`src/rtl/matvec_ctrl_if.sv`:
```
// matvec_ctrl_if: stream and datapath-control bundle between matvec_ctrl and its surroundings.
// Latency: none (wires only).
// Backpressure: carries the in_valid/in_ready and out_valid/out_ready pairs unchanged.
// Ports: master = controller side (drives in_ready, memory/acc controls, result status);
//        slave  = host/datapath side (drives start, in_valid, out_ready).
interface matvec_ctrl_if;
   logic       start;
   logic       in_valid;
   logic       in_ready;
   logic [1:0] addr_x;
   logic       wr_en_x;
   logic [3:0] addr_w;
   logic       wr_en_w;
   logic       clear_acc;
   logic       en_acc;
   logic       out_valid;
   logic       out_ready;
   logic [1:0] out_row;
   logic       out_last;
   logic       busy;
   logic       done;

   modport master (
      input  start, in_valid, out_ready,
      output in_ready, addr_x, wr_en_x, addr_w, wr_en_w, clear_acc, en_acc,
             out_valid, out_row, out_last, busy, done
   );

   modport slave (
      output start, in_valid, out_ready,
      input  in_ready, addr_x, wr_en_x, addr_w, wr_en_w, clear_acc, en_acc,
             out_valid, out_row, out_last, busy, done
   );
endinterface

```
`src/rtl/matvec_ctrl.sv`:
```
// matvec_ctrl: sequencer for the 3x3 matrix-vector datapath (load W, load X, 3 MAC passes, emit y[0..2]).
// Latency: last X word in cycle t -> y[0] at t+5, y[1] at t+10, y[2] at t+15, done at t+16 (out_ready high).
// Backpressure: in_valid low stalls loading; out_ready low holds OUT with the accumulator frozen.
// Ports: clk, rst (sync, active high); bus = matvec_ctrl_if.master.
// Optional: MATVEC_CTRL_W_REUSE_EN adds input reuse_w; start & reuse_w skips LOAD_W and reuses stored W.
module matvec_ctrl (
   input  logic clk,
   input  logic rst,
`ifdef MATVEC_CTRL_W_REUSE_EN
   input  logic reuse_w,
`endif
   matvec_ctrl_if.master bus
);

   typedef enum logic [2:0] {
      S_IDLE, S_LOAD_W, S_LOAD_X, S_CLEAR, S_MAC, S_OUT
   } state_t;

   state_t     state_q, state_d;
   logic [3:0] cnt_w_q, cnt_w_d;
   logic [1:0] cnt_x_q, cnt_x_d;
   logic [1:0] k_q, k_d;
   logic [1:0] row_q, row_d;

   // Registered outputs, recomputed from the next state/counters so they line up with state_q.
   logic       in_ready_q, in_ready_d;
   logic [1:0] addr_x_q, addr_x_d;
   logic [3:0] addr_w_q, addr_w_d;
   logic       clear_acc_q, clear_acc_d;
   logic       en_acc_q, en_acc_d;
   logic       out_valid_q, out_valid_d;
   logic [1:0] out_row_q, out_row_d;
   logic       out_last_q, out_last_d;
   logic       busy_q, busy_d;
   logic       done_q, done_d;

   logic       in_hs;
   logic       skip_w;

`ifdef MATVEC_CTRL_W_REUSE_EN
   assign skip_w = reuse_w;
`else
   assign skip_w = 1'b0;
`endif

   // in_ready_q is only ever high in the load states, so this is the input handshake.
   assign in_hs = bus.in_valid & in_ready_q;

   always_comb begin
      state_d = state_q;
      cnt_w_d = cnt_w_q;
      cnt_x_d = cnt_x_q;
      k_d     = k_q;
      row_d   = row_q;
      done_d  = 1'b0;

      unique case (state_q)
         S_IDLE: begin
            if (bus.start) begin
               state_d = skip_w ? S_LOAD_X : S_LOAD_W;
            end
         end
         S_LOAD_W: begin
            if (in_hs) begin
               if (cnt_w_q == 4'd8) begin
                  cnt_w_d = 4'd0;
                  state_d = S_LOAD_X;
               end else begin
                  cnt_w_d = cnt_w_q + 4'd1;
               end
            end
         end
         S_LOAD_X: begin
            if (in_hs) begin
               if (cnt_x_q == 2'd2) begin
                  cnt_x_d = 2'd0;
                  row_d   = 2'd0;
                  state_d = S_CLEAR;
               end else begin
                  cnt_x_d = cnt_x_q + 2'd1;
               end
            end
         end
         S_CLEAR: begin
            k_d     = 2'd0;
            state_d = S_MAC;
         end
         S_MAC: begin
            if (k_q == 2'd2) begin
               k_d     = 2'd0;
               state_d = S_OUT;
            end else begin
               k_d = k_q + 2'd1;
            end
         end
         S_OUT: begin
            if (bus.out_ready) begin
               if (row_q == 2'd2) begin
                  row_d   = 2'd0;
                  done_d  = 1'b1;
                  state_d = S_IDLE;
               end else begin
                  row_d   = row_q + 2'd1;
                  state_d = S_CLEAR;
               end
            end
         end
         default: begin
            state_d = S_IDLE;
         end
      endcase

      in_ready_d  = (state_d == S_LOAD_W) || (state_d == S_LOAD_X);
      clear_acc_d = (state_d == S_CLEAR);
      en_acc_d    = (state_d == S_MAC);
      out_valid_d = (state_d == S_OUT);
      out_row_d   = (state_d == S_OUT) ? row_d : 2'd0;
      out_last_d  = (state_d == S_OUT) && (row_d == 2'd2);
      busy_d      = (state_d != S_IDLE);

      addr_x_d = 2'd0;
      addr_w_d = 4'd0;
      case (state_d)
         S_LOAD_W: addr_w_d = cnt_w_d;
         S_LOAD_X: addr_x_d = cnt_x_d;
         S_MAC: begin
            addr_x_d = k_d;
            // 3*row + k, row-major W
            addr_w_d = {1'b0, row_d, 1'b0} + {2'b00, row_d} + {2'b00, k_d};
         end
         default: ;
      endcase
   end

   always_ff @(posedge clk) begin
      if (rst) begin
         state_q     <= S_IDLE;
         cnt_w_q     <= 4'd0;
         cnt_x_q     <= 2'd0;
         k_q         <= 2'd0;
         row_q       <= 2'd0;
         in_ready_q  <= 1'b0;
         addr_x_q    <= 2'd0;
         addr_w_q    <= 4'd0;
         clear_acc_q <= 1'b0;
         en_acc_q    <= 1'b0;
         out_valid_q <= 1'b0;
         out_row_q   <= 2'd0;
         out_last_q  <= 1'b0;
         busy_q      <= 1'b0;
         done_q      <= 1'b0;
      end else begin
         state_q     <= state_d;
         cnt_w_q     <= cnt_w_d;
         cnt_x_q     <= cnt_x_d;
         k_q         <= k_d;
         row_q       <= row_d;
         in_ready_q  <= in_ready_d;
         addr_x_q    <= addr_x_d;
         addr_w_q    <= addr_w_d;
         clear_acc_q <= clear_acc_d;
         en_acc_q    <= en_acc_d;
         out_valid_q <= out_valid_d;
         out_row_q   <= out_row_d;
         out_last_q  <= out_last_d;
         busy_q      <= busy_d;
         done_q      <= done_d;
      end
   end

   assign bus.in_ready  = in_ready_q;
   assign bus.addr_x    = addr_x_q;
   assign bus.addr_w    = addr_w_q;
   assign bus.wr_en_w   = in_hs & (state_q == S_LOAD_W);
   assign bus.wr_en_x   = in_hs & (state_q == S_LOAD_X);
   assign bus.clear_acc = clear_acc_q;
   assign bus.en_acc    = en_acc_q;
   assign bus.out_valid = out_valid_q;
   assign bus.out_row   = out_row_q;
   assign bus.out_last  = out_last_q;
   assign bus.busy      = busy_q;
   assign bus.done      = done_q;

endmodule

```
`src/flat_wrapper.sv`:
```
// flat-port wrapper written by rule: the top's interface ports become plain ports
module matvec_ctrl_flat 
  (clk, rst, bus_start, bus_in_valid, bus_out_ready, bus_in_ready, bus_addr_x, bus_wr_en_x, bus_addr_w, bus_wr_en_w, bus_clear_acc, bus_en_acc, bus_out_valid, bus_out_row, bus_out_last, bus_busy, bus_done);
  matvec_ctrl_if bus_i ();
  input  logic clk;
  input  logic rst;
  input wire logic [$bits(bus_i.start)-1:0] bus_start;
  input wire logic [$bits(bus_i.in_valid)-1:0] bus_in_valid;
  input wire logic [$bits(bus_i.out_ready)-1:0] bus_out_ready;
  output wire logic [$bits(bus_i.in_ready)-1:0] bus_in_ready;
  output wire logic [$bits(bus_i.addr_x)-1:0] bus_addr_x;
  output wire logic [$bits(bus_i.wr_en_x)-1:0] bus_wr_en_x;
  output wire logic [$bits(bus_i.addr_w)-1:0] bus_addr_w;
  output wire logic [$bits(bus_i.wr_en_w)-1:0] bus_wr_en_w;
  output wire logic [$bits(bus_i.clear_acc)-1:0] bus_clear_acc;
  output wire logic [$bits(bus_i.en_acc)-1:0] bus_en_acc;
  output wire logic [$bits(bus_i.out_valid)-1:0] bus_out_valid;
  output wire logic [$bits(bus_i.out_row)-1:0] bus_out_row;
  output wire logic [$bits(bus_i.out_last)-1:0] bus_out_last;
  output wire logic [$bits(bus_i.busy)-1:0] bus_busy;
  output wire logic [$bits(bus_i.done)-1:0] bus_done;
  assign bus_i.start = bus_start;
  assign bus_i.in_valid = bus_in_valid;
  assign bus_i.out_ready = bus_out_ready;
  assign bus_in_ready = bus_i.in_ready;
  assign bus_addr_x = bus_i.addr_x;
  assign bus_wr_en_x = bus_i.wr_en_x;
  assign bus_addr_w = bus_i.addr_w;
  assign bus_wr_en_w = bus_i.wr_en_w;
  assign bus_clear_acc = bus_i.clear_acc;
  assign bus_en_acc = bus_i.en_acc;
  assign bus_out_valid = bus_i.out_valid;
  assign bus_out_row = bus_i.out_row;
  assign bus_out_last = bus_i.out_last;
  assign bus_busy = bus_i.busy;
  assign bus_done = bus_i.done;
  matvec_ctrl u_core (.clk(clk), .rst(rst), .bus(bus_i));
endmodule
```
`config.mk`:
```
export PLATFORM = ihp-sg13g2
export DESIGN_NAME = matvec_ctrl_flat
export DESIGN_NICKNAME = d
export VERILOG_FILES = /design/src/rtl/matvec_ctrl_if.sv /design/src/rtl/matvec_ctrl.sv /design/src/flat_wrapper.sv
export SDC_FILE = /design/constraint.sdc
export NUM_CORES = 1
export LEC_CHECK = 0
export BUFFER_PORTS_ARGS = -buffer_cell sg13g2_buf_2
export CORE_MARGIN = 20
export CORE_UTILIZATION = 35
export CTS_CLUSTER_DIAMETER = 40
export CTS_CLUSTER_SIZE = 6
export DETAILED_ROUTE_END_ITERATION = 7
export PLACE_DENSITY = 0.53
export RECOVER_POWER = 25
export SYNTH_ARGS = -nofsm -noshare
export SYNTH_HDL_FRONTEND = slang
export SYNTH_SLANG_ARGS = --single-unit
export TNS_END_PERCENT = 20
```
`constraint.sdc`:
```
create_clock -name clk -period 2.1 [get_ports clk]
set_input_delay 0.21 -clock clk [delete_from_list [all_inputs] [get_ports clk]]
set_output_delay 0.21 -clock clk [all_outputs]
set_load 0.03 [all_outputs]
```
`ihp-sg13g2_excerpts/config.mk`:
```
# Excerpt of ihp-sg13g2/config.mk
# The design's config.mk overrides what is set with ?=.
export DONT_USE_CELLS += \
sg13g2_lgcp_1 \
sg13g2_sighold \
sg13g2_slgcp_1 \
sg13g2_dfrbp_2
export IO_PLACER_V ?= Metal2
export IO_PLACER_H ?= Metal3
export CORE_MARGIN ?= 17.5
export PLACE_DENSITY ?= 0.65
export MIN_ROUTING_LAYER    ?= Metal2
export MAX_ROUTING_LAYER    ?= Metal5
```
`ihp-sg13g2_excerpts/tech.lef`:
```
# Excerpt of ihp-sg13g2/lef/sg13g2_tech.lef
LAYER Metal2
  TYPE ROUTING ;
  DIRECTION VERTICAL ;
  PITCH 0.48 ;
  WIDTH 0.20 ;
END Metal2
LAYER Metal3
  TYPE ROUTING ;
  DIRECTION HORIZONTAL ;
  PITCH 0.42 ;
  WIDTH 0.20 ;
END Metal3
LAYER Metal4
  TYPE ROUTING ;
  DIRECTION VERTICAL ;
  PITCH 0.48 ;
  WIDTH 0.20 ;
END Metal4
LAYER Metal5
  TYPE ROUTING ;
  DIRECTION HORIZONTAL ;
  PITCH 0.42 ;
  WIDTH 0.20 ;
END Metal5
# Excerpt of ihp-sg13g2/lef/sg13g2_stdcell.lef
SITE CoreSite
  CLASS CORE ;
  SIZE 0.48 BY 3.78 ;
END CoreSite
```
`ihp-sg13g2_excerpts/setRC.tcl`:
```
# Excerpt of ihp-sg13g2/setRC.tcl
# kohm/um and pF/um, for estimates until the routed wires are extracted.
set_layer_rc -layer Metal2 -resistance 2.53519E-03 -capacitance 1.69121E-04
set_layer_rc -layer Metal3 -resistance 1.54329E-03 -capacitance 1.82832E-04
set_layer_rc -layer Metal4 -resistance 6.31424E-04 -capacitance 1.66454E-04
set_layer_rc -layer Metal5 -resistance 6.84051E-04 -capacitance 8.57431E-05
set_wire_rc -signal -resistance 2.07259E-03 -capacitance 1.73072E-04
set_wire_rc -clock -resistance 2.48603E-03 -capacitance 1.44812E-04
```
`ihp-sg13g2_excerpts/cells.lib`:
```
/* Parts of the Liberty data used for synthesis and timing (excerpt, values as in the source). It
   holds, for a selection of cell families, the type with the most instances after synthesis of run
   1. It also covers part of the worst setup path after layout of run 1. Some of that path's arcs
   have their delay table, with only the index points near the path's slews and loads. Where several
   tables fit an arc's edges, the slowest sets its delay; tables that set no delay on this path are
   left out. Other cells, attributes and tables are omitted. */
/* ihp-sg13g2/lib/sg13g2_stdcell_typ_1p20V_25C.lib */
library (sg13g2_stdcell_typ_1p20V_25C) {
  delay_model : table_lookup;
  capacitive_load_unit (1,pf);
  leakage_power_unit : "1pW";
  time_unit : "1ns";
  voltage_unit : "1V";
  nom_temperature : 25;
  nom_voltage : 1.2;
  operating_conditions (sg13g2_stdcell_typ_1p20V_25C) {
    process : 1;
    temperature : 25;
    voltage : 1.2;
  }
  lu_table_template (TIMING_DELAY_7x7ds1) {
    variable_1 : input_net_transition;
    variable_2 : total_output_net_capacitance;
  }
  cell (sg13g2_a21oi_1) {
    area : 9.072;
    cell_leakage_power : 114.477;
    pin (Y) {
      direction : "output";
      function : "!((A1*A2)+B1)";
    }
    pin (A1) {
      direction : "input";
      capacitance : 0.00301392;
      rise_capacitance : 0.00298592;
      fall_capacitance : 0.00304192;
    }
    pin (A2) {
      direction : "input";
      capacitance : 0.00304949;
      rise_capacitance : 0.00309582;
      fall_capacitance : 0.00300316;
    }
    pin (B1) {
      direction : "input";
      capacitance : 0.00287829;
      rise_capacitance : 0.0029488;
      fall_capacitance : 0.00280779;
    }
  }
  cell (sg13g2_dfrbpq_1) {
    area : 48.9888;
    cell_leakage_power : 510.516;
    pin (Q) {
      direction : "output";
      function : "IQ";
    }
    pin (CLK) {
      direction : "input";
      capacitance : 0.00276968;
      rise_capacitance : 0.00296935;
      fall_capacitance : 0.00253673;
    }
    pin (D) {
      direction : "input";
      capacitance : 0.00141962;
      rise_capacitance : 0.00140953;
      fall_capacitance : 0.00142972;
    }
    pin (RESET_B) {
      direction : "input";
      capacitance : 0.00508666;
      rise_capacitance : 0.00509659;
      fall_capacitance : 0.00507838;
    }
    ff (IQ,IQN) {
      clear : "RESET_B'";
      clocked_on : "CLK";
      next_state : "D";
    }
  }
  cell (sg13g2_inv_1) {
    area : 5.4432;
    pin (Y) {
      direction : "output";
      function : "!(A)";
      timing () {
        related_pin : "A";
        timing_sense : negative_unate;
        timing_type : combinational;
        cell_fall (TIMING_DELAY_7x7ds1) {
          index_1 ("0.0966, 0.174");
          index_2 ("0.0234, 0.039");
          values ( \
            "0.11785, 0.155482", \
            "0.151895, 0.196172" \
          );
        }
      }
    }
    pin (A) {
      direction : "input";
      capacitance : 0.00286745;
      rise_capacitance : 0.0029192;
      fall_capacitance : 0.00281571;
    }
  }
  cell (sg13g2_mux2_1) {
    area : 18.144;
    pin (X) {
      direction : "output";
      function : "(!S*A0)+(S*A1)";
      timing () {
        related_pin : "S";
        timing_sense : negative_unate;
        timing_type : combinational;
        when : "(A0 * !A1)";
        cell_rise (TIMING_DELAY_7x7ds1) {
          index_1 ("0.0966, 0.174, 0.3294");
          index_2 ("0.001, 0.0234, 0.039");
          values ( \
            "0.148863, 0.218209, 0.261906", \
            "0.169573, 0.238893, 0.282511", \
            "0.198968, 0.268352, 0.312032" \
          );
        }
      }
    }
    pin (A0) {
      direction : "input";
      capacitance : 0.00278055;
      rise_capacitance : 0.00282301;
      fall_capacitance : 0.00273808;
    }
    pin (A1) {
      direction : "input";
      capacitance : 0.00288461;
      rise_capacitance : 0.0029269;
      fall_capacitance : 0.00284232;
    }
    pin (S) {
      direction : "input";
      capacitance : 0.00505031;
      rise_capacitance : 0.00509659;
      fall_capacitance : 0.00500403;
    }
  }
  cell (sg13g2_nand2_1) {
    area : 7.2576;
    cell_leakage_power : 81.2456;
    pin (Y) {
      direction : "output";
      function : "!(A*B)";
    }
    pin (A) {
      direction : "input";
      capacitance : 0.00288593;
      rise_capacitance : 0.00292764;
      fall_capacitance : 0.00284422;
    }
    pin (B) {
      direction : "input";
      capacitance : 0.00297812;
      rise_capacitance : 0.00309603;
      fall_capacitance : 0.0028602;
    }
  }
  cell (sg13g2_nand3_1) {
    area : 9.072;
    pin (Y) {
      direction : "output";
      function : "!(A*B*C)";
      timing () {
        related_pin : "C";
        timing_sense : negative_unate;
        timing_type : combinational;
        cell_fall (TIMING_DELAY_7x7ds1) {
          index_1 ("0.174, 0.3294");
          index_2 ("0.001, 0.0234");
          values ( \
            "0.099889, 0.250183", \
            "0.123249, 0.295429" \
          );
        }
      }
    }
    pin (A) {
      direction : "input";
      capacitance : 0.00287977;
      rise_capacitance : 0.00291574;
      fall_capacitance : 0.0028438;
    }
    pin (B) {
      direction : "input";
      capacitance : 0.00300949;
      rise_capacitance : 0.00311491;
      fall_capacitance : 0.00290407;
    }
    pin (C) {
      direction : "input";
      capacitance : 0.00297917;
      rise_capacitance : 0.00310025;
      fall_capacitance : 0.00285809;
    }
  }
  cell (sg13g2_nor2_1) {
    area : 7.2576;
    cell_leakage_power : 82.9235;
    pin (Y) {
      direction : "output";
      function : "!(A+B)";
    }
    pin (A) {
      direction : "input";
      capacitance : 0.00304068;
      rise_capacitance : 0.00301218;
      fall_capacitance : 0.00306918;
    }
    pin (B) {
      direction : "input";
      capacitance : 0.00291906;
      rise_capacitance : 0.00299277;
      fall_capacitance : 0.00284534;
    }
  }
  cell (sg13g2_nor4_2) {
    area : 21.7728;
    pin (Y) {
      direction : "output";
      function : "!(A+B+C+D)";
      timing () {
        related_pin : "A";
        timing_sense : negative_unate;
        timing_type : combinational;
        cell_rise (TIMING_DELAY_7x7ds1) {
          index_1 ("0.0966, 0.174, 0.3294");
          index_2 ("0.001, 0.0468, 0.078");
          values ( \
            "0.13666, 0.41212, 0.597162", \
            "0.153314, 0.431654, 0.616906", \
            "0.175937, 0.465974, 0.651832" \
          );
        }
      }
    }
    pin (A) {
      direction : "input";
      capacitance : 0.00575888;
      rise_capacitance : 0.00569235;
      fall_capacitance : 0.0058254;
    }
    pin (B) {
      direction : "input";
      capacitance : 0.00571716;
      rise_capacitance : 0.00569981;
      fall_capacitance : 0.0057345;
    }
    pin (C) {
      direction : "input";
      capacitance : 0.00567206;
      rise_capacitance : 0.00570015;
      fall_capacitance : 0.00564397;
    }
    pin (D) {
      direction : "input";
      capacitance : 0.00553397;
      rise_capacitance : 0.00571868;
      fall_capacitance : 0.00534926;
    }
  }
  cell (sg13g2_o21ai_1) {
    area : 9.072;
    cell_leakage_power : 126.64;
    pin (Y) {
      direction : "output";
      function : "!((A1+A2)*B1)";
      timing () {
        related_pin : "B1";
        timing_sense : negative_unate;
        timing_type : combinational;
        when : "(!A1 * A2)";
        cell_fall (TIMING_DELAY_7x7ds1) {
          index_1 ("0.0186, 0.0966");
          index_2 ("0.001, 0.0234");
          values ( \
            "0.0305325, 0.125421", \
            "0.0513187, 0.164905" \
          );
        }
      }
    }
    pin (A1) {
      direction : "input";
      capacitance : 0.00337155;
      rise_capacitance : 0.00346418;
      fall_capacitance : 0.00327892;
    }
    pin (A2) {
      direction : "input";
      capacitance : 0.0033406;
      rise_capacitance : 0.00352754;
      fall_capacitance : 0.00315366;
    }
    pin (B1) {
      direction : "input";
      capacitance : 0.00320963;
      rise_capacitance : 0.00329962;
      fall_capacitance : 0.00311964;
    }
  }
}
```
**Cells and area after synthesis of run 1, for the excerpt's cell types**

Cells by type:

| cell | count | area (µm²) |
|---|---|---|
| dfrbpq_1 | 28 | 1371.7 |
| nor2_1 | 18 | 130.6 |
| nand2_1 | 14 | 101.6 |
| a21oi_1 | 12 | 108.9 |
| o21ai_1 | 9 | 81.6 |
| inv_1 | 7 | 38.1 |
| mux2_1 | 3 | 54.4 |
| nand3_1 | 3 | 27.2 |
| nor4_2 | 1 | 21.8 |
| other types (24) | 68 | 776.3 |
| all cells | 163 | 2712.3 |

**Slew, load and delay along the final worst setup path of run 1**

Loads are pin plus wire capacitance. Wire resistance can move a delay away from a plain table lookup.

- Kind: flip-flop to flip-flop
- Launch clock arrival: 0.1930 ns

Arcs:

| cell | arc | transitions | input wire delay (ns) | input slew (ns) | load capacitance (pF) | arc delay (ns) |
|---|---|---|---|---|---|---|
| dfrbpq_1 | CLK to Q | rise to rise | 0.0000 | 0.0489 | 0.0269 | 0.2460 |
| buf_1 | A to X | rise to rise | 0.0003 | 0.1149 | 0.0310 | 0.1752 |
| inv_1 | A to Y | rise to fall | 0.0002 | 0.1321 | 0.0286 | 0.1469 |
| nor4_2 | A to Y | fall to rise | 0.0002 | 0.1105 | 0.0228 | 0.2706 |
| nand3_1 | C to Y | rise to fall | 0.0002 | 0.2448 | 0.0121 | 0.1898 |
| mux2_1 | S to X | fall to rise | 0.0001 | 0.1360 | 0.0051 | 0.1720 |
| o21ai_1 | B1 to Y | rise to fall | 0.0001 | 0.0405 | 0.0090 | 0.0720 |
| o21ai_1 | A1 to Y | fall to rise | 0.0001 | 0.0736 | 0.0029 | 0.1004 |

- Arrival time: 1.5672 ns
- Data required time: 2.1658 ns
- Path slack: 0.5986 ns

==> results of run 1 <==
## sequential cells by signal, summed over array words and instances, names as in the netlist
name / count
u_core.bus.out_last: 1
u_core.bus.in_ready: 1
u_core.bus.addr_w: 4
u_core.cnt_w_q: 4
u_core.bus.busy: 1
u_core.bus.done: 1
u_core.bus.out_row: 2
u_core.bus.addr_x: 2
u_core.state_q: 3
u_core.k_q: 2
u_core.row_q: 2
u_core.bus.clear_acc: 1
u_core.cnt_x_q: 2
u_core.bus.out_valid: 1
u_core.bus.en_acc: 1
## synth_stat cells, drive strengths merged
cell / count
o21ai: 9
nand2b: 12
buf: 6
tiehi: 1
a22oi: 7
nor2: 18
and2: 8
mux2: 4
or4: 1
nor2b: 10
nand3: 3
nand2: 16
and4: 1
inv: 7
a21o: 3
or2: 1
a21oi: 12
nor4: 3
nor3: 6
xor2: 4
and3: 1
dfrbpq: 28
a221oi: 2
## routing by layer
layer	vias to the layer above	wire length, microns
Metal1	655	-
Metal2	519	2650
Metal3	21	2070
Metal4	0	81
Metal5	-	0
## cell families after synthesis
logic type,synth area share (%)
AOI/OAI and AO/OA,12.3
xor gates and xnor gates,2.14
buffers and inverters,5.15
DFF,50.6
muxes,2.74
other,0.268
and+or+nand+nor,26.8
## cell type report
cell class | instances | area [sq um] | area share (%)
Inverter | 7 | 38.1 | 1.23
Timing Repair Buffer | 27 | 214 | 6.92
Multi-Input combinational cell | 121 | 1190 | 38.6
Sequential cell | 28 | 1370 | 44.3
Clock buffer | 5 | 72.6 | 2.35
Tie cell | 28 | 203 | 6.57
## worst reg2reg max path, delay by kind of cell, from the launching register on
family	cells	stage delay, ps
AOI/OAI and AO/OA	2	170
buffers and inverters	2	330
DFF	1	250
muxes	1	170
and+or+nand+nor	2	460
## worst max path at each step
stage / startpoint / endpoint / slack [ps] / cells past startpoint
2_1_floorplan: u_core.bus.in_ready / u_core.bus.addr_w[3] / 760 / 6
3_3_place_gp: u_core.state_q[2] / u_core.bus.addr_w[3] / 650 / 8
3_5_place_dp: u_core.state_q[0] / u_core.bus.addr_w[3] / 590 / 7
4_1_cts: u_core.state_q[0] / u_core.bus.addr_w[3] / 570 / 7
5_1_grt: u_core.state_q[0] / u_core.bus.addr_w[3] / 450 / 7
6_report: u_core.state_q[0] / u_core.bus.addr_w[3] / 600 / 7
## where the power goes
group	switching [mW]	internal, mW
logic	0.0246	0.0105
clock network	0.113	0.0883
registers	0.00261	0.723
total	0.140	0.822
## per-stage QoR
step	setup slack, ps	area, sq um	cells
after global routing	452	3090	216
after floorplan	764	2910	190
after CTS	568	3110	216
final	599	3090	216
after global placement	647	3040	211
after detailed placement	594	3040	211
==> flow_summary.html, run 1 <==
<table>
<tr><th>Metric</th><th>Value</th></tr>
<tr><th colspan="2">Route</th></tr>
<tr><td>Routed WL</td><td>4800 microns</td></tr>
<tr><td>Count of nets left with antenna violations after detail routing</td><td>0</td></tr>
<tr><td>Detailed Route Iter0 Violations</td><td>78</td></tr>
<tr><td>Vias after detailed routing</td><td>1195</td></tr>
<tr><td>DRC</td><td>0</td></tr>
<tr><td>First-pass iteration count of the detailed router</td><td>4</td></tr>
<tr><td>Per-cell routed wire length</td><td>22.2 microns</td></tr>
<tr><td>Average vias per placed instance</td><td>5.53</td></tr>
<tr><th colspan="2">Clock tree</th></tr>
<tr><td>Number of buffers inserted by post-CTS setup repair</td><td>0</td></tr>
<tr><td>Clock latency at the later pin of the worst-skew pair</td><td>200 ps</td></tr>
<tr><td>Clock Tree Buf Depth</td><td>2</td></tr>
<tr><td># H-tree levels</td><td>2</td></tr>
<tr><td>Number of clock sinks seen by CTS</td><td>28</td></tr>
<tr><td>Cts repair resizes</td><td>0</td></tr>
<tr><td>Number of buffers inserted by hold repair at cts</td><td>0</td></tr>
<tr><td>Total CTS buffers</td><td>5</td></tr>
<tr><td>Clock tree root buffer cell</td><td>sg13g2_buf_4</td></tr>
<tr><td>TritonCTS clock tree</td><td>done</td></tr>
<tr><td>Clock transition at the registers of the reported paths</td><td>50 ps</td></tr>
<tr><th colspan="2">GRT</th></tr>
<tr><td>Total global-route track usage</td><td>4.27%</td></tr>
<tr><td>Grt ovf</td><td>0</td></tr>
<tr><td>Busiest grt layer</td><td>Metal2</td></tr>
<tr><td>Metal2 routing resource usage after global routing</td><td>10.6%</td></tr>
<tr><td>Global-route Metal4 utilization</td><td>0.116%</td></tr>
<tr><td>Vias in the first global route</td><td>1264</td></tr>
<tr><td>Number of antenna violations at the first check in global routing</td><td>0</td></tr>
<tr><td>Largest net degree at the start of global routing</td><td>9</td></tr>
<tr><td>Grt Metal3 use</td><td>6.80%</td></tr>
<tr><td>Wire length of the first global-routing pass</td><td>7740 microns</td></tr>
<tr><th colspan="2">Min path</th></tr>
<tr><td>Startpoint of the lowest-slack hold path</td><td>rst</td></tr>
<tr><td>Hold Path Class</td><td>input pin to flop</td></tr>
<tr><td>Worst Hold Depth</td><td>2</td></tr>
<tr><td>Hold-critical path endpoint</td><td>u_core.cnt_x_q[0]</td></tr>
<tr><th colspan="2">Synth</th></tr>
<tr><td>Number of storage elements in the synthesis netlist</td><td>28</td></tr>
<tr><td>Mapped cell area</td><td>2710 sq um</td></tr>
<tr><td>Top cells by area, synth</td><td>sg13g2_dfrbpq_1 (51%), sg13g2_nor2_1 (4.8%), sg13g2_a21oi_1 (4.0%), sg13g2_nand2_1 (3.7%), sg13g2_nand2b_1 (3.3%)</td></tr>
<tr><td>Proportion of netlist area held by the largest area contributor</td><td>50.6%</td></tr>
<tr><td>Warnings, synthesis</td><td>1</td></tr>
<tr><td>Average footprint of a synthesized cell</td><td>16.6 sq um</td></tr>
<tr><td>Cells after synthesis</td><td>163</td></tr>
<tr><td>Sequential share of the synthesized area</td><td>50.6%</td></tr>
<tr><td>Leading area contributor after synthesis</td><td>sg13g2_dfrbpq_1</td></tr>
<tr><td>Count of distinct cell types in the synthesized netlist</td><td>33</td></tr>
<tr><th colspan="2">Floorplan</th></tr>
<tr><td>Initial cell density of the core</td><td>37.1%</td></tr>
<tr><td>Number of cell rows</td><td>22</td></tr>
<tr><td>Total Die Area</td><td>16400 sq um</td></tr>
<tr><td>Horizontal die dimension</td><td>128 microns</td></tr>
<tr><td>Die boundary height</td><td>128 microns</td></tr>
<tr><td>Top-Level Pins</td><td>22</td></tr>
<tr><td>Well-Tap Cells</td><td>0</td></tr>
<tr><td>Area of the placeable core</td><td>7300 sq um</td></tr>
<tr><th colspan="2">Setup path</th></tr>
<tr><td>Critical path launch point type</td><td>flop</td></tr>
<tr><td>RR Endpoint</td><td>u_core.bus.addr_w[3]</td></tr>
<tr><td>Startpoint-to-endpoint class of the critical path</td><td>flop to flop</td></tr>
<tr><td>Longest individual stage delay on the worst path</td><td>270 ps</td></tr>
<tr><td>Critical path buffers and inverters</td><td>2</td></tr>
<tr><td>Cell count of the worst reg-to-reg path</td><td>7</td></tr>
<tr><td>Reg2reg start</td><td>u_core.state_q[0]</td></tr>
<tr><td>WP data arrival</td><td>1570 ps</td></tr>
<tr><td>Critical Path Slowest Stage Cell</td><td>sg13g2_nor4_2</td></tr>
<tr><td>Most repeated library cell on the critical path</td><td>sg13g2_o21ai_1</td></tr>
<tr><td>Setup slack on the worst flop-to-flop path</td><td>600 ps</td></tr>
<tr><td>Worst endpoint required time</td><td>2170 ps</td></tr>
<tr><td>Family with the most delay on the worst path</td><td>simple AND/OR/NAND/NOR gates</td></tr>
<tr><td>Endpoint kind of the worst setup timing path</td><td>flop</td></tr>
<tr><td>Critical Path Fanout Max</td><td>8</td></tr>
<tr><td>CP cell instances</td><td>buf_1, inv_1, nor4_2, nand3_1, mux2_1, o21ai_1, o21ai_1</td></tr>
<tr><th colspan="2">Place</th></tr>
<tr><td>HPWL reported at the end of detailed placement</td><td>3900 microns</td></tr>
<tr><td>Count of input and output buffers</td><td>21</td></tr>
<tr><td>Last weighted congestion value of the routability-driven placer</td><td>0.483</td></tr>
<tr><th colspan="2">Timing</th></tr>
<tr><td>Number of max-fanout violations in the final report</td><td>0</td></tr>
<tr><td>Final setup violation count</td><td>0</td></tr>
<tr><td>Normalized max-slew margin</td><td>89.6%</td></tr>
<tr><td>Max Transition Viols Final</td><td>0</td></tr>
<tr><td>Worst clock skew on the final layout</td><td>5.69 ps</td></tr>
<tr><td>Setup repair after global routing missed its margin</td><td>false</td></tr>
<tr><td>Fin crit period</td><td>1500 ps</td></tr>
<tr><td>Worst-Margin Slew</td><td>261 ps</td></tr>
<tr><td>Final Hold Violating Endpoints</td><td>0</td></tr>
<tr><td>Total Neg Setup Slack</td><td>0 ps</td></tr>
<tr><td>Worst Hold Margin</td><td>172 ps</td></tr>
<tr><td>F_max</td><td>666 MHz</td></tr>
<tr><td>Share of the clock period used by the worst path</td><td>71.5%</td></tr>
<tr><th colspan="2">Cells and area</th></tr>
<tr><td>Proportion of layout cells with a drive suffix above 1</td><td>11.6%</td></tr>
<tr><td>Final core area utilization</td><td>42.3%</td></tr>
<tr><td>Most used cells in the layout excluding fill and tap cells</td><td>sg13g2_dfrbpq_1 (28), sg13g2_tiehi (28), sg13g2_nor2_1 (18), sg13g2_buf_1 (17), sg13g2_nand2_1 (14)</td></tr>
<tr><td>Count of nets after finishing</td><td>223</td></tr>
<tr><td>Final-layout fill cell count</td><td>474</td></tr>
<tr><td>Area added between synthesis and finish</td><td>14.0%</td></tr>
<tr><td>Number of diodes added for antenna fixing</td><td>0</td></tr>
<tr><th colspan="2">Power</th></tr>
<tr><td>PnR Total Power</td><td>0.962 mW</td></tr>
<tr><td>Largest vdd supply drop</td><td>4320 uV</td></tr>
<tr><td>Power density cells</td><td>311 nW/um^2</td></tr>
<tr><td>Leakage dissipation</td><td>269 nW</td></tr>
<tr><th colspan="2">Job</th></tr>
<tr><td>Count of max-cap constraint violations</td><td>0</td></tr>
<tr><th colspan="2">Outcome</th></tr>
<tr><td>Run status</td><td>completed</td></tr>
</table>
(Power assumes the default switching activity.)
==> inputs of run 2 (changes only) <==
==> constraint.sdc (replaced) <==
create_clock -name clk -period 1.53 [get_ports clk]
set_input_delay 0.153 -clock clk [delete_from_list [all_inputs] [get_ports clk]]
set_output_delay 0.153 -clock clk [all_outputs]
set_load 0.03 [all_outputs]
==> flow_summary.html, run 2 (same netlist as run 1, synthesis figures left out) <==
<table>
<tr><th>Metric</th><th>Value</th></tr>
<tr><th colspan="2">Cells and area</th></tr>
<tr><td>Count of nets after finishing</td><td>224 (+0.45%)</td></tr>
<tr><td>Proportion of layout cells with a drive suffix above 1</td><td>11.5% (-0.053 points)</td></tr>
<tr><td>Number of diodes added for antenna fixing</td><td>0 (unchanged)</td></tr>
<tr><td>Area added between synthesis and finish</td><td>14.3%</td></tr>
<tr><td>Most used cells in the layout excluding fill and tap cells</td><td>sg13g2_dfrbpq_1 (28), sg13g2_tiehi (28), sg13g2_nor2_1 (18), sg13g2_buf_1 (18), sg13g2_nand2_1 (14)</td></tr>
<tr><th colspan="2">GRT</th></tr>
<tr><td>Grt ovf</td><td>0 (unchanged)</td></tr>
<tr><td>Largest net degree at the start of global routing</td><td>9 (unchanged)</td></tr>
<tr><td>Wire length of the first global-routing pass</td><td>7440 microns (-3.9%)</td></tr>
<tr><td>Number of antenna violations at the first check in global routing</td><td>0 (unchanged)</td></tr>
<tr><td>Total global-route track usage</td><td>4.10% (-0.17 points)</td></tr>
<tr><td>Vias in the first global route</td><td>1232 (-2.5%)</td></tr>
<tr><th colspan="2">Clock tree</th></tr>
<tr><td>Clock Tree Buf Depth</td><td>2 (unchanged)</td></tr>
<tr><td>Clock tree root buffer cell</td><td>sg13g2_buf_4</td></tr>
<tr><td>Cts repair resizes</td><td>0 (unchanged)</td></tr>
<tr><td>Number of buffers inserted by post-CTS setup repair</td><td>0 (unchanged)</td></tr>
<tr><td>TritonCTS clock tree</td><td>done</td></tr>
<tr><td>Number of buffers inserted by hold repair at cts</td><td>0 (unchanged)</td></tr>
<tr><td>Total CTS buffers</td><td>5 (unchanged)</td></tr>
<tr><td>Clock transition at the registers of the reported paths</td><td>50 ps (about the same)</td></tr>
<tr><td># H-tree levels</td><td>2 (unchanged)</td></tr>
<tr><td>Number of clock sinks seen by CTS</td><td>28 (unchanged)</td></tr>
<tr><td>Clock latency at the later pin of the worst-skew pair</td><td>190 ps (about the same)</td></tr>
<tr><th colspan="2">Place</th></tr>
<tr><td>Last weighted congestion value of the routability-driven placer</td><td>0.483 (about the same)</td></tr>
<tr><td>Count of input and output buffers</td><td>21 (unchanged)</td></tr>
<tr><td>HPWL reported at the end of detailed placement</td><td>3780 microns (-3.1%)</td></tr>
<tr><th colspan="2">Setup path</th></tr>
<tr><td>WP data arrival</td><td>1430 ps (-140 ps)</td></tr>
<tr><td>Cell count of the worst reg-to-reg path</td><td>6 (-1)</td></tr>
<tr><td>Startpoint-to-endpoint class of the critical path</td><td>flop to flop</td></tr>
<tr><td>Endpoint kind of the worst setup timing path</td><td>flop</td></tr>
<tr><td>Reg2reg start</td><td>u_core.state_q[0]</td></tr>
<tr><td>CP cell instances</td><td>buf_1, nor3_2, a22oi_1, nand2_2, and2_2, and3_1</td></tr>
<tr><td>Critical Path Slowest Stage Cell</td><td>sg13g2_nor3_2</td></tr>
<tr><td>Critical path launch point type</td><td>flop</td></tr>
<tr><td>Critical Path Fanout Max</td><td>7 (-1)</td></tr>
<tr><td>Worst endpoint required time</td><td>1610 ps (-560 ps)</td></tr>
<tr><td>RR Endpoint</td><td>u_core.bus.out_last</td></tr>
<tr><td>Setup slack on the worst flop-to-flop path</td><td>170 ps (-430 ps)</td></tr>
<tr><td>Longest individual stage delay on the worst path</td><td>250 ps (-20 ps)</td></tr>
<tr><th colspan="2">Floorplan</th></tr>
<tr><td>Total Die Area</td><td>16400 sq um (unchanged)</td></tr>
<tr><td>Initial cell density of the core</td><td>37.1% (unchanged)</td></tr>
<tr><td>Die boundary height</td><td>128 microns (unchanged)</td></tr>
<tr><td>Well-Tap Cells</td><td>0 (unchanged)</td></tr>
<tr><td>Area of the placeable core</td><td>7300 sq um (unchanged)</td></tr>
<tr><td>Horizontal die dimension</td><td>128 microns (unchanged)</td></tr>
<tr><td>Number of cell rows</td><td>22 (unchanged)</td></tr>
<tr><td>Top-Level Pins</td><td>22 (unchanged)</td></tr>
<tr><th colspan="2">Route</th></tr>
<tr><td>Routed WL</td><td>4670 microns (-2.8%)</td></tr>
<tr><td>Per-cell routed wire length</td><td>21.5 microns (-3.3%)</td></tr>
<tr><td>Wire length the detailed router placed on Metal2</td><td>2570 microns (-2.8%)</td></tr>
<tr><td>DRC</td><td>0 (unchanged)</td></tr>
<tr><td>Average vias per placed instance</td><td>5.45 (-1.5%)</td></tr>
<tr><td>First-pass iteration count of the detailed router</td><td>4 (unchanged)</td></tr>
<tr><td>Detailed Route Iter0 Violations</td><td>45 (-42%)</td></tr>
<tr><td>Metal4 WL</td><td>66 microns (-19%)</td></tr>
<tr><td>DR WL Metal3</td><td>2030 microns (-2.2%)</td></tr>
<tr><td>Count of nets left with antenna violations after detail routing</td><td>0 (unchanged)</td></tr>
<tr><td>Vias after detailed routing</td><td>1182 (-1.1%)</td></tr>
<tr><th colspan="2">Timing</th></tr>
<tr><td>Max Transition Viols Final</td><td>0 (unchanged)</td></tr>
<tr><td>Setup repair after global routing missed its margin</td><td>false</td></tr>
<tr><td>Worst-Margin Slew</td><td>313 ps (+51.8 ps)</td></tr>
<tr><td>Final setup violation count</td><td>0 (unchanged)</td></tr>
<tr><td>F_max</td><td>737 MHz (+11%)</td></tr>
<tr><td>Fin crit period</td><td>1360 ps (-144 ps)</td></tr>
<tr><td>Worst clock skew on the final layout</td><td>3.67 ps (-2.02 ps)</td></tr>
<tr><td>Worst Hold Margin</td><td>112 ps (-59.7 ps)</td></tr>
<tr><td>Number of max-fanout violations in the final report</td><td>0 (unchanged)</td></tr>
<tr><td>Share of the clock period used by the worst path</td><td>88.7% (+17 points)</td></tr>
<tr><td>Final Hold Violating Endpoints</td><td>0 (unchanged)</td></tr>
<tr><td>Total Neg Setup Slack</td><td>0 ps (unchanged)</td></tr>
<tr><td>Normalized max-slew margin</td><td>87.5% (-2.1 points)</td></tr>
<tr><th colspan="2">Min path</th></tr>
<tr><td>Hold Path Class</td><td>input pin to flop</td></tr>
<tr><td>Startpoint of the lowest-slack hold path</td><td>rst</td></tr>
<tr><td>Hold-critical path endpoint</td><td>u_core.cnt_x_q[1]</td></tr>
<tr><td>Worst Hold Depth</td><td>2 (unchanged)</td></tr>
<tr><th colspan="2">Job</th></tr>
<tr><td>Count of max-cap constraint violations</td><td>0 (unchanged)</td></tr>
<tr><th colspan="2">Outcome</th></tr>
<tr><td>Run status</td><td>completed</td></tr>
<tr><th colspan="2">Power</th></tr>
<tr><td>Leakage dissipation</td><td>270 nW (+0.34%)</td></tr>
<tr><td>Largest vdd supply drop</td><td>5250 uV (+22%)</td></tr>
<tr><td>Power density cells</td><td>424 nW/um^2 (+36%)</td></tr>
</table>
==> run 2: changes by cell type in the layout (fill, tap and decap cells not counted), sizes merged <==
| cell | before | now |
|---|---|---|
| buf | 32 | 33 |
==> run 2: where the power goes <==
part | internal, mW | switching, mW
clock | 0.121 | 0.147
sequential | 0.993 | 0.00374
combinational | 0.0150 | 0.0333
total | 1.13 | 0.184
==> run 2: metal layers <==
metal | vias to the layer above | share of wire, % | global-route usage [%]
Metal5 | - | 0 | 0
Metal4 | 0 | 1.4 | 0.146
Metal3 | 11 | 43 | 6.66
Metal2 | 520 | 55 | 9.98
Metal1 | 651 | - | -
==> run 2: critical path: cells and delay by family (launching register included) <==
kind,cells,cell delay [ps]
AO/OA/AOI/OAI,1,240
AND/OR/NAND/NOR,4,620
buffers and inverters,1,140
flip-flops,1,240
==> run 2: metrics by stage <==
stage / area, sq um / cells / total power, mW / worst slack (ps) / utilization [%]
3_3_place_gp: 3050 / 212 / 1.06 / 188 / 41.7
6_report: 3100 / 217 / 1.31 / 173 / 42.4
4_1_cts: 3120 / 217 / 1.33 / 180 / 42.7
3_5_place_dp: 3050 / 212 / 1.06 / 201 / 41.7
2_1_floorplan: 2910 / 190 / 1.04 / 194 / -
5_1_grt: 3100 / 217 / 1.36 / 65.8 / 42.4
==> run 2: cell type report <==
cell class                 count  area [sq um]
tie                           28           203
clock buffer                   5          72.6
sequential                    28          1370
timing repair buffer          28           221
fill                         469          4200
multi-input combinational    121          1190
inverter                       7          38.1
==> run 2: worst max path at each step <==
stage	from	to	slack, ps	cells after the start
3_3_place_gp	u_core.state_q[2]	u_core.bus.addr_w[3]	190	7
5_1_grt	u_core.state_q[0]	u_core.bus.addr_w[3]	70	7
3_5_place_dp	u_core.state_q[0]	u_core.bus.out_last	200	6
4_1_cts	u_core.state_q[0]	u_core.bus.out_last	180	6
6_report	u_core.state_q[0]	u_core.bus.out_last	170	6
2_1_floorplan	u_core.bus.in_ready	u_core.bus.addr_w[3]	190	6
==> inputs of run 3 (changes only) <==
--- a/config.mk
+++ b/config.mk
@@ -6,11 +6,13 @@
 export NUM_CORES = 1
 export LEC_CHECK = 0
 export BUFFER_PORTS_ARGS = -buffer_cell sg13g2_buf_2
+export CAP_MARGIN = 25
 export CORE_MARGIN = 20
 export CORE_UTILIZATION = 35
 export CTS_CLUSTER_DIAMETER = 40
 export CTS_CLUSTER_SIZE = 6
 export DETAILED_ROUTE_END_ITERATION = 7
+export GPL_TIMING_DRIVEN = 0
 export PLACE_DENSITY = 0.53
 export RECOVER_POWER = 25
 export SYNTH_ARGS = -nofsm -noshare
==> flow_summary.html, run 3 (same netlist as run 1, synthesis figures left out) <==
<table>
<tr><th>Metric</th><th>Value</th></tr>
<tr><th colspan="2">Setup path</th></tr>
<tr><td>Critical Path Fanout Max</td><td>8 (+1)</td></tr>
<tr><td>CP cell instances</td><td>buf_16, buf_2, nand2b_2, nor3_2, a22oi_1, buf_2, nand2_2, and2_2, and3_1</td></tr>
<tr><td>Critical path launch point type</td><td>flop</td></tr>
<tr><td>WP data arrival</td><td>1530 ps (+100 ps)</td></tr>
<tr><td>Endpoint kind of the worst setup timing path</td><td>flop</td></tr>
<tr><td>Startpoint-to-endpoint class of the critical path</td><td>flop to flop</td></tr>
<tr><td>Longest individual stage delay on the worst path</td><td>210 ps (-40 ps)</td></tr>
<tr><td>Worst endpoint required time</td><td>1610 ps (about the same)</td></tr>
<tr><td>Critical Path Slowest Stage Cell</td><td>sg13g2_dfrbpq_1</td></tr>
<tr><td>Most repeated library cell on the critical path</td><td>sg13g2_buf_2</td></tr>
<tr><th colspan="2">Cells and area</th></tr>
<tr><td>Area added between synthesis and finish</td><td>19.2%</td></tr>
<tr><td>Final std cells w/o fill</td><td>224 (+3.2%)</td></tr>
<tr><td>Area of all sequential standard cells</td><td>1370 sq um (unchanged)</td></tr>
<tr><td>Count of nets after finishing</td><td>231 (+3.1%)</td></tr>
<tr><td>Area occupied by multi-input gates</td><td>1210 sq um (+1.7%)</td></tr>
<tr><td>Final-layout fill cell count</td><td>467 (-0.43%)</td></tr>
<tr><td>Proportion of layout cells with a drive suffix above 1</td><td>15.2% (+3.7 points)</td></tr>
<tr><td>Finished Cell Area</td><td>3230 sq um (+4.3%)</td></tr>
<tr><td>Most used cells in the layout excluding fill and tap cells</td><td>sg13g2_dfrbpq_1 (28), sg13g2_tiehi (28), sg13g2_buf_1 (19), sg13g2_nor2_1 (18), sg13g2_buf_2 (14)</td></tr>
<tr><td>Number of diodes added for antenna fixing</td><td>0 (unchanged)</td></tr>
<tr><th colspan="2">Route</th></tr>
<tr><td>Vias after detailed routing</td><td>1229 (+4.0%)</td></tr>
<tr><td>Wire length the detailed router placed on Metal2</td><td>2590 microns (+0.51%)</td></tr>
<tr><td>First-pass iteration count of the detailed router</td><td>4 (unchanged)</td></tr>
<tr><td>Per-cell routed wire length</td><td>21.9 microns (+1.9%)</td></tr>
<tr><td>DR WL Metal3</td><td>2090 microns (+3.1%)</td></tr>
<tr><td>Routed WL</td><td>4910 microns (+5.1%)</td></tr>
<tr><td>Detailed Route Iter0 Violations</td><td>75 (+67%)</td></tr>
<tr><td>DRC</td><td>0 (unchanged)</td></tr>
<tr><td>Count of nets left with antenna violations after detail routing</td><td>0 (unchanged)</td></tr>
<tr><td>Average vias per placed instance</td><td>5.49 (+0.73%)</td></tr>
<tr><td>Metal4 WL</td><td>230 microns (+250%)</td></tr>
<tr><th colspan="2">GRT</th></tr>
<tr><td>Number of antenna violations at the first check in global routing</td><td>0 (unchanged)</td></tr>
<tr><td>Wire length of the first global-routing pass</td><td>7580 microns (+1.9%)</td></tr>
<tr><td>Largest net degree at the start of global routing</td><td>9 (unchanged)</td></tr>
<tr><td>Vias in the first global route</td><td>1273 (+3.3%)</td></tr>
<tr><td>Grt ovf</td><td>0 (unchanged)</td></tr>
<tr><td>Total global-route track usage</td><td>4.25% (+0.15 points)</td></tr>
<tr><th colspan="2">Place</th></tr>
<tr><td>HPWL reported at the end of detailed placement</td><td>3850 microns (+1.8%)</td></tr>
<tr><td>Last weighted congestion value of the routability-driven placer</td><td>0.483 (about the same)</td></tr>
<tr><td>Number of instances in the placed design</td><td>216 (+1.9%)</td></tr>
<tr><td>Count of input and output buffers</td><td>20 (-4.8%)</td></tr>
<tr><td>Post-Place Cell Area</td><td>3130 sq um (+2.8%)</td></tr>
<tr><th colspan="2">Timing</th></tr>
<tr><td>F_max</td><td>691 MHz (-6.2%)</td></tr>
<tr><td>Number of max-fanout violations in the final report</td><td>0 (unchanged)</td></tr>
<tr><td>Share of the clock period used by the worst path</td><td>94.6% (+5.9 points)</td></tr>
<tr><td>Max Transition Viols Final</td><td>0 (unchanged)</td></tr>
<tr><td>Final setup violation count</td><td>0 (unchanged)</td></tr>
<tr><td>Final Hold Violating Endpoints</td><td>0 (unchanged)</td></tr>
<tr><td>Worst clock skew on the final layout</td><td>5.88 ps (+2.21 ps)</td></tr>
<tr><td>Fin crit period</td><td>1450 ps (+90.1 ps)</td></tr>
<tr><td>Normalized max-slew margin</td><td>88.7% (+1.2 points)</td></tr>
<tr><td>Total Neg Setup Slack</td><td>0 ps (unchanged)</td></tr>
<tr><td>Worst-Margin Slew</td><td>283 ps (-29.7 ps)</td></tr>
<tr><th colspan="2">Floorplan</th></tr>
<tr><td>Area of the placeable core</td><td>7300 sq um (unchanged)</td></tr>
<tr><td>Well-Tap Cells</td><td>0 (unchanged)</td></tr>
<tr><td>Number of cell rows</td><td>22 (unchanged)</td></tr>
<tr><td>Initial cell density of the core</td><td>37.1% (unchanged)</td></tr>
<tr><td>Die boundary height</td><td>128 microns (unchanged)</td></tr>
<tr><td>Horizontal die dimension</td><td>128 microns (unchanged)</td></tr>
<tr><td>Top-Level Pins</td><td>22 (unchanged)</td></tr>
<tr><td>Total Die Area</td><td>16400 sq um (unchanged)</td></tr>
<tr><th colspan="2">Clock tree</th></tr>
<tr><td># H-tree levels</td><td>2 (unchanged)</td></tr>
<tr><td>TritonCTS clock tree</td><td>done</td></tr>
<tr><td>Clock Tree Buf Depth</td><td>2 (unchanged)</td></tr>
<tr><td>Clock tree root buffer cell</td><td>sg13g2_buf_4</td></tr>
<tr><td>Clock latency at the later pin of the worst-skew pair</td><td>200 ps (about the same)</td></tr>
<tr><td>Number of clock sinks seen by CTS</td><td>28 (unchanged)</td></tr>
<tr><td>Total CTS buffers</td><td>5 (unchanged)</td></tr>
<tr><td>Number of buffers inserted by hold repair at cts</td><td>0 (unchanged)</td></tr>
<tr><td>Clock transition at the registers of the reported paths</td><td>50 ps (about the same)</td></tr>
<tr><th colspan="2">Job</th></tr>
<tr><td>Count of max-cap constraint violations</td><td>0 (unchanged)</td></tr>
<tr><th colspan="2">Outcome</th></tr>
<tr><td>Run status</td><td>completed</td></tr>
<tr><th colspan="2">Power</th></tr>
<tr><td>Portion of total power attributed to sequential cells</td><td>75.7% (-0.2 points)</td></tr>
<tr><td>Switching part of the total power</td><td>14.2% (+0.20 points)</td></tr>
<tr><td>Cell-internal power</td><td>1.13 mW (about the same)</td></tr>
<tr><td>Share of power burned in the clock network</td><td>20.5% (about the same)</td></tr>
<tr><td>Combinational group share of total power</td><td>3.9% (+0.2 points)</td></tr>
<tr><td>Power density cells</td><td>407 nW/um^2 (-3.8%)</td></tr>
<tr><td>PnR Total Power</td><td>1.32 mW (+0.28%)</td></tr>
<tr><td>Largest vdd supply drop</td><td>3190 uV (-39%)</td></tr>
<tr><td>Total net switching power</td><td>0.187 mW (+1.7%)</td></tr>
<tr><td>Leakage dissipation</td><td>263 nW (-2.4%)</td></tr>
<tr><th colspan="2">Min path</th></tr>
<tr><td>Hold Path Class</td><td>input pin to flop</td></tr>
</table>
## run 3: cell types whose count changed in the layout (fill, tap and decap cells not counted)
cell and delta:
sg13g2_nand2_2 +1, sg13g2_a21oi_1 -1, sg13g2_buf_2 +4, sg13g2_nor4_1 -1
sg13g2_nand2_1 -1, sg13g2_nor4_2 +1, sg13g2_buf_1 +1, sg13g2_a21oi_2 +1
sg13g2_buf_8 +1, sg13g2_buf_16 +1
## run 3: critical path, delay by kind of cell, from the launching register on
kind | cells | cell delay [ps]
buffers and inverters | 3 | 320
AND/OR/NAND/NOR | 5 | 640
flip-flops | 1 | 210
AO/OA/AOI/OAI | 1 | 150
## run 3: power groups by stage
stage	Clock (mW)	Combinational (mW)	Sequential, mW
4_1_cts	0.289	0.0510	0.996
3_5_place_dp	0	0.0507	1.01
3_3_place_gp	0	0.0485	1.01
2_1_floorplan	0	0.0305	1.01
6_report	0.269	0.0509	0.997
5_1_grt	0.311	0.0576	0.995
## run 3: area by class of cell
class | instances | share of cell area, %
clock buffers | 5 | 2.24
flip-flops and latches | 28 | 42.4
tie cells | 28 | 6.29
repair buffers | 29 | 7.18
multi-input cells | 121 | 37.5
plain buffers | 6 | 3.14
inverters | 7 | 1.18
## run 3: per-layer routing
layer / track usage [%] / vias up / part of all wire [%]
Metal5: 0 / - / 0
Metal4: 0.320 / 0 / 4.7
Metal3: 6.84 / 35 / 43
Metal2: 10.3 / 526 / 53
Metal1: - / 668 / -
## run 3: final timing paths
path / start / end / slack [ps] / cells after the start
worst min register to register: u_core.cnt_w_q[2] / u_core.cnt_w_q[2] / 410 / 2
worst max register to register: u_core.state_q[2] / u_core.bus.out_last / 80 / 9
worst max-delay path: u_core.state_q[2] / u_core.bus.out_last / 80 / 9
worst min-delay path: rst / u_core.bus.busy / 120 / 2
## run 3: what timing repair did
| item | CTS | global route |
|---|---|---|
| setup buffers | 0 | 3 |
| setup endpoints to repair | 2 | 7 |
| resized for setup | 0 | 4 |
| gates cloned | 0 | 0 |
| pin swaps | 1 | 1 |
## run 3: per-stage QoR
| step | util [%] | hold slack, ps | setup slack (ps) |
|---|---|---|---|
| 2_1_floorplan | - | 349 | 194 |
| 3_3_place_gp | 42.3 | 380 | 200 |
| 3_5_place_dp | 42.9 | 333 | 8.10 |
| 4_1_cts | 43.9 | 114 | 0.564 |
| 5_1_grt | 44.3 | 122 | -32.0 |
| 6_report | 44.3 | 119 | 83.0 |
